--- src/rtl/reg_file_sb_pkg.sv ---
// Shared core constants and the writeback bundle used by the register file.
package corePckg;

   localparam int unsigned cXLEN     = 32;
   localparam int unsigned cRegAddrW = 5;

   // Writeback bundle: one destination update per cycle
   typedef struct packed {
      logic                 valid;
      logic [cRegAddrW-1:0] addr;
      logic [cXLEN-1:0]     data;
   } tRegControl;

endpackage

--- src/rtl/rf_scoreboard.sv ---
// Pending-destination scoreboard: per-register busy bits, RAW/WAW stall and a
// registered count of outstanding claims.
module rf_scoreboard
   import corePckg::*;
#(
   parameter int unsigned pNumRegs    = 32,
   parameter int unsigned pNumRdPorts = 2
) (
   input  logic                                         iClk,
   input  logic                                         iRst,
   input  logic [pNumRdPorts-1:0]                       iRdEn,
   input  logic [pNumRdPorts-1:0][$clog2(pNumRegs)-1:0] iRdAddr,
   input  logic                                         iIssueValid,
   input  logic [$clog2(pNumRegs)-1:0]                  iIssueRd,
   input  logic                                         iWbValid,
   input  logic [$clog2(pNumRegs)-1:0]                  iWbAddr,
   input  logic                                         iFlush,
   output logic                                         oStall,
   output logic [$clog2(pNumRegs):0]                    oPendingCnt
);

   localparam int unsigned AW = $clog2(pNumRegs);
   localparam int unsigned CW = AW + 1;

   logic [pNumRegs-1:0] r_pending;
   logic [pNumRegs-1:0] w_pending_nxt;
   logic [CW-1:0]       w_cnt_nxt;
   logic                w_raw;
   logic                w_waw;

   // Hazard detection; a same-cycle writeback to the register resolves it
   always_comb begin
      w_raw = 1'b0;
      for (int p = 0; p < int'(pNumRdPorts); p++) begin
         if (iRdEn[p] && r_pending[iRdAddr[p]] &&
             !(iWbValid && (iWbAddr == iRdAddr[p])))
            w_raw = 1'b1;
      end
      w_waw  = iIssueValid && r_pending[iIssueRd] &&
               !(iWbValid && (iWbAddr == iIssueRd));
      oStall = w_raw || w_waw;
   end

   // Clear on writeback first, then set on issue so the newer claim wins
   always_comb begin
      w_pending_nxt = r_pending;
      if (iFlush) begin
         w_pending_nxt = '0;
      end else begin
         if (iWbValid)
            w_pending_nxt[iWbAddr] = 1'b0;
         if (iIssueValid && !oStall && (iIssueRd != '0))
            w_pending_nxt[iIssueRd] = 1'b1;
      end
      w_pending_nxt[0] = 1'b0;
   end

   always_comb begin
      w_cnt_nxt = '0;
      for (int i = 0; i < int'(pNumRegs); i++)
         w_cnt_nxt = w_cnt_nxt + CW'(w_pending_nxt[i]);
   end

   always_ff @(posedge iClk or posedge iRst) begin
      if (iRst) begin
         r_pending   <= '0;
         oPendingCnt <= '0;
      end else begin
         r_pending   <= w_pending_nxt;
         oPendingCnt <= w_cnt_nxt;
      end
   end

endmodule

--- src/rtl/reg_file_sb.sv ---
// Multi-port register file with write-first bypass and an attached
// destination scoreboard for hazard stalls.
module reg_file_sb
   import corePckg::*;
#(
   parameter int unsigned pXlen       = cXLEN,
   parameter int unsigned pNumRegs    = 32,
   parameter int unsigned pNumRdPorts = 2
) (
   input  logic                                         iClk,
   input  logic                                         iRst,
   input  logic [pNumRdPorts-1:0]                       iRdEn,
   input  logic [pNumRdPorts-1:0][$clog2(pNumRegs)-1:0] iRdAddr,
   output logic [pNumRdPorts-1:0][pXlen-1:0]            oRdData,
   input  logic                                         iIssueValid,
   input  logic [$clog2(pNumRegs)-1:0]                  iIssueRd,
   input  logic                                         iWbValid,
   input  logic [$clog2(pNumRegs)-1:0]                  iWbAddr,
   input  logic [pXlen-1:0]                             iWbData,
   input  logic                                         iFlush,
   output logic                                         oStall,
   output logic [$clog2(pNumRegs):0]                    oPendingCnt
);

   logic [pXlen-1:0] r_mem [pNumRegs];
   logic             w_wr_en;

   assign w_wr_en = iWbValid && (iWbAddr != '0);

   // x0 is never written, so it stays at its reset value of zero
   always_ff @(posedge iClk or posedge iRst) begin
      if (iRst) begin
         for (int i = 0; i < int'(pNumRegs); i++)
            r_mem[i] <= '0;
      end else if (w_wr_en) begin
         r_mem[iWbAddr] <= iWbData;
      end
   end

   always_ff @(posedge iClk or posedge iRst) begin
      if (iRst) begin
         oRdData <= '0;
      end else begin
         for (int p = 0; p < int'(pNumRdPorts); p++) begin
            if (iRdEn[p]) begin
               if (iRdAddr[p] == '0)
                  oRdData[p] <= '0;
               else if (w_wr_en && (iWbAddr == iRdAddr[p]))
                  oRdData[p] <= iWbData;
               else
                  oRdData[p] <= r_mem[iRdAddr[p]];
            end
         end
      end
   end

   rf_scoreboard #(
      .pNumRegs    (pNumRegs),
      .pNumRdPorts (pNumRdPorts)
   ) u_scoreboard (
      .iClk        (iClk),
      .iRst        (iRst),
      .iRdEn       (iRdEn),
      .iRdAddr     (iRdAddr),
      .iIssueValid (iIssueValid),
      .iIssueRd    (iIssueRd),
      .iWbValid    (iWbValid),
      .iWbAddr     (iWbAddr),
      .iFlush      (iFlush),
      .oStall      (oStall),
      .oPendingCnt (oPendingCnt)
   );

endmodule

--- config.mk ---
export PLATFORM = asap7
export DESIGN_NAME = reg_file_sb
export DESIGN_NICKNAME = d
export VERILOG_FILES = /design/src/rtl/reg_file_sb_pkg.sv /design/src/rtl/rf_scoreboard.sv /design/src/rtl/reg_file_sb.sv
export SDC_FILE = /design/constraint.sdc
export NUM_CORES = 2
export LEC_CHECK = 0
export BUFFER_PORTS_ARGS = -buffer_cell BUFx2_ASAP7_75t_R
export CAP_MARGIN = 10
export CELL_PAD_IN_SITES_DETAIL_PLACEMENT = 1
export CELL_PAD_IN_SITES_GLOBAL_PLACEMENT = 2
export CORE_MARGIN = 1
export CORE_UTILIZATION = 40
export CORNER = BC
export DETAILED_ROUTE_END_ITERATION = 7
export HOLD_SLACK_MARGIN = 2.0
export PLACE_DENSITY_LB_ADDON = 0.2
export SYNTH_ARGS = -nofsm -noshare
export SYNTH_HDL_FRONTEND = slang
export SYNTH_HIERARCHICAL = 1
export SYNTH_MINIMUM_KEEP_SIZE = 0
export SYNTH_SLANG_ARGS = --single-unit
--- constraint.sdc ---
# times in ps, capacitances in fF
create_clock -name iClk -period 2440 [get_ports iClk]
set_input_delay 244 -clock iClk [delete_from_list [all_inputs] [get_ports iClk]]
set_output_delay 244 -clock iClk [all_outputs]
set_load 0.5 [all_outputs]
==> summary.md <==
| Metric | Value |
|---|---|
| Status | complete, but fails checks |
| Failing checks | slew limit |
| Core area | 0.00256 mm^2 |
| CP startpoint | iRdAddr[5] |
| Maximum Capacitance Violations | 0 |
| Worst Tran Pin Value | between 300 and 400 ps |
| Final WS setup | between 1000 and 1500 ps |
| Synth async-reset ratio | 1.00 |
| Hold/Removal Path Class | flip-flop to flip-flop |
| Placed insts | 9058 |
| Nets | 8653 |
| Post-layout instance area | 0.00110 mm^2 |
| Pre-antenna DRT Iters | 6 |
| Synth Flop Type | DFFASRHQNx1 |
| Setup violations, final | 0 |
| Fmax | a little over 1 GHz |
| GRT Total Usage | 0.163 |
| Clock Tree Root | BUFx16f |
| Number of global-route vias before repair | 72400 |
| Required @ worst endpoint | between 2000 and 3000 ps |
| Register area | 414 um^2 |
| Overflow after GRT | 0 |
| Final Hold Viols | 0 |
| Syn Area/Cell | 0.130 um^2 |
| Global-route wire length before repair | between 50000 and 60000 um |
| 1st-iter DRT viols | 2731 |
| Critical path's slowest cell | BUFx3 |
| Pwr/cell area | 2160 mW/mm^2 |
| TritonCTS Buffers | 68 |
| Largest net degree at the start of global routing | ~110 |
| LEAKAGE | around 560 nW |
| Detail Placement HPWL | 21700 um |
| CTS tree | built |
| Clock transition at the registers of the reported paths | 14 ps |
| Worst path arrival time | 1046 ps |
| Detailed Route WL | 39400 um |
| Cell count after synthesis | approximately 8000 |
| Cts hold-fix bufs | 0 |
| Site Rows | approximately 190 |
| Die Footprint | 0.00279 mm^2 |
| Fill cells | 16200 |
| Maximum buffer depth of the clock tree | 3 |
| Pre-CTS setup slack | 1380 ps |
| Slew Limit Fails | 24 |
| Most used cell, CP | FAx1 |
| Setup tns final | 0 ps |
| Ports | 130 |
| Starting Density | 0.403 |
| DRC violations left | 0 |
| Hold_sp | oRdData[39]$_DFFE_PP0P_ |
| Via/cell ratio | between 9 and 10 |
| Synth Register Bits | about 1100 |
| Tot Pwr | 2.38 mW |
| Synth warn | 33 |
| Netlist cell types | 47 |
| Ant diodes | 0 |
| RSZ-0062 raised after global routing | false |
| GPL Wtd Cong | 0.587 |
| Share of layout cells above drive strength 1 | 0.302 |
| Multi-input gate area | 525 um^2 |
| DR WL/cell | 4.29 um |
| CTS sink count | 1092 |
| H-tree depth | 3 |
| Buffers on Ports | approximately 130 |
| Antenna viol nets, final | 0 |
| Placed Instance Area | 0.00106 mm^2 |
| Worst hold slack | 38.6 ps |
| CP Buf/Inv Count | 11 |
| Crit end category | flip-flop |
| DR vias | between 80000 and 90000 |
| Worst Path Max Fanout | a little over 80 |
| Cell Area, Synth | between 0.001 and 0.0015 mm^2 |
| Post-route insts no fill | 9186 |
| Period utilization | 0.403 |
| Max_slew headroom | -0.127 |
| Post-layout min period | roughly 980 ps |
| Die width | between 50 and 60 um |
| Post-route clock skew | 9.94 ps |
| Seq/Total Area, Yosys | 0.400 |
| Worst Path Class, Setup | primary input to flip-flop |
| Max stage delay on crit path | between 50 and 60 ps |
| R2R Path Start | u_scoreboard/r_pending[3]$_DFF_PP0_ |
| Critical path startpoint category | primary input |
| Postcts setup bufs | 0 |
| Commonest non-fill, non-tap cell in the layout | NAND2x1 |
| Worst-Skew Late Latency | a little over 80 ps |
| Post_cts resized | 0 |
| Crit-path leading delay family | adder cells |
| Final Core Density | 0.429 |
| Area growth syn-to-layout | 6.48% |
| Most frequent cells in the layout | 1266 x NAND2x1, 1149 x OA21x2, 1092 x DFFASRHQNx1, 1092 x TIEHIx1, 919 x AO21x1 |
| R2R Setup Slk | roughly 1700 ps |
| VDD IR max | 775 uV |
| Die H | between 50 and 60 um |
==> flip-flops by register name (all words and copies together), names as in the netlist <==
signal	cells
oRdData	64
r_mem	992
u_scoreboard/r_pending	31
u_scoreboard/oPendingCnt	5
==> layout make-up <==
cell class,instances,area share
tie cells,1093,0.0434
clock buffers,112,0.0336
flip-flops and latches,1092,0.376
clock inverters,11,0.00148
well taps,563,0.0149
inverters,797,0.0319
repair buffers,254,0.0214
multi-input cells,5264,0.477
==> cells in the mapped netlist, types with 2 or more instances <==
cell	instances	area [um^2]
BUFx2	765	55.8
AO22x1	10	1.31
AOI221x1	3	0.612
OA33x2	17	2.48
NAND2x1	1294	113
BUFx4f	5	0.583
OR3x1	304	26.6
AO32x1	45	5.25
OR4x1	9	0.919
TIEHIx1	2	0.0875
OAI21x1	27	3.15
NOR2x1	185	16.2
OR5x1	19	2.22
AND2x2	51	4.46
OA22x2	17	2.48
AO21x1	919	80.4
XOR2x2	19	3.05
INVx1	796	34.8
AO221x1	91	13.3
FAx1	24	4.90
XNOR2x2	5	0.802
OR2x2	5	0.437
AND4x1	17	1.74
OA21x2	1149	117
AO222x2	12	2.10
MAJx2	2	0.262
AND3x1	95	8.31
DFFASRHQNx1	1092	414
OAI22x1	3	0.437
OA31x2	3	0.656
BUFx6f	5	0.729
OA211x2	890	104
AOI21x1	29	3.38
AO33x2	5	0.729
BUFx3	49	4.29
AOI211x1	7	1.22
==> power by group <==
part	leakage, nW	switching [mW]	internal, mW
Clock	38.3	0.271	0.449
Sequential	131	0.110	0.793
Combinational	391	0.348	0.411
Total	560	0.729	1.65
==> metal layers <==
metal | GRT usage | part of all wire | wire, um
M4 | 0.0406 | 0.12 | 4570
M5 | 0.0292 | 0.028 | 1090
M6 | 0 | 0.00018 | 7
M2 | 0.385 | 0.36 | 14300
M3 | 0.341 | 0.49 | 19500
M7 | 0 | 0 | 0
==> path summary, 6_finish.rpt <==
check | to | cells after the start
worst max register to register | u_scoreboard/oPendingCnt[3]$_DFF_PP0_ | 26
worst min-delay path | oRdData[39]$_DFFE_PP0P_ | 1
min in group asynchronous | r_mem[352]$_DFFE_PP0P_ | 2
worst min register to register | oRdData[39]$_DFFE_PP0P_ | 1
max in group asynchronous | r_mem[221]$_DFFE_PP0P_ | 6
worst max-delay path | u_scoreboard/oPendingCnt[3]$_DFF_PP0_ | 29
==> cell families (layout without fill, tap and decap cells) <==
| group | Yosys count | after routing | share of synthesized area |
|---|---|---|---|
| AOI/OAI and AO/OA | 3229 | 3229 | 0.328 |
| and+or+nand+nor | 1983 | 1983 | 0.169 |
| DFF | 1092 | 1092 | 0.400 |
| buffers and inverters | 1622 | 1174 | 0.0934 |
| adders and majority gates | 26 | 26 | 0.00499 |
| other | 3 | 1093 | 0.000127 |
| xor gates and xnor gates | 26 | 26 | 0.00406 |
Note: power is estimated with default switching activity, not from simulation.
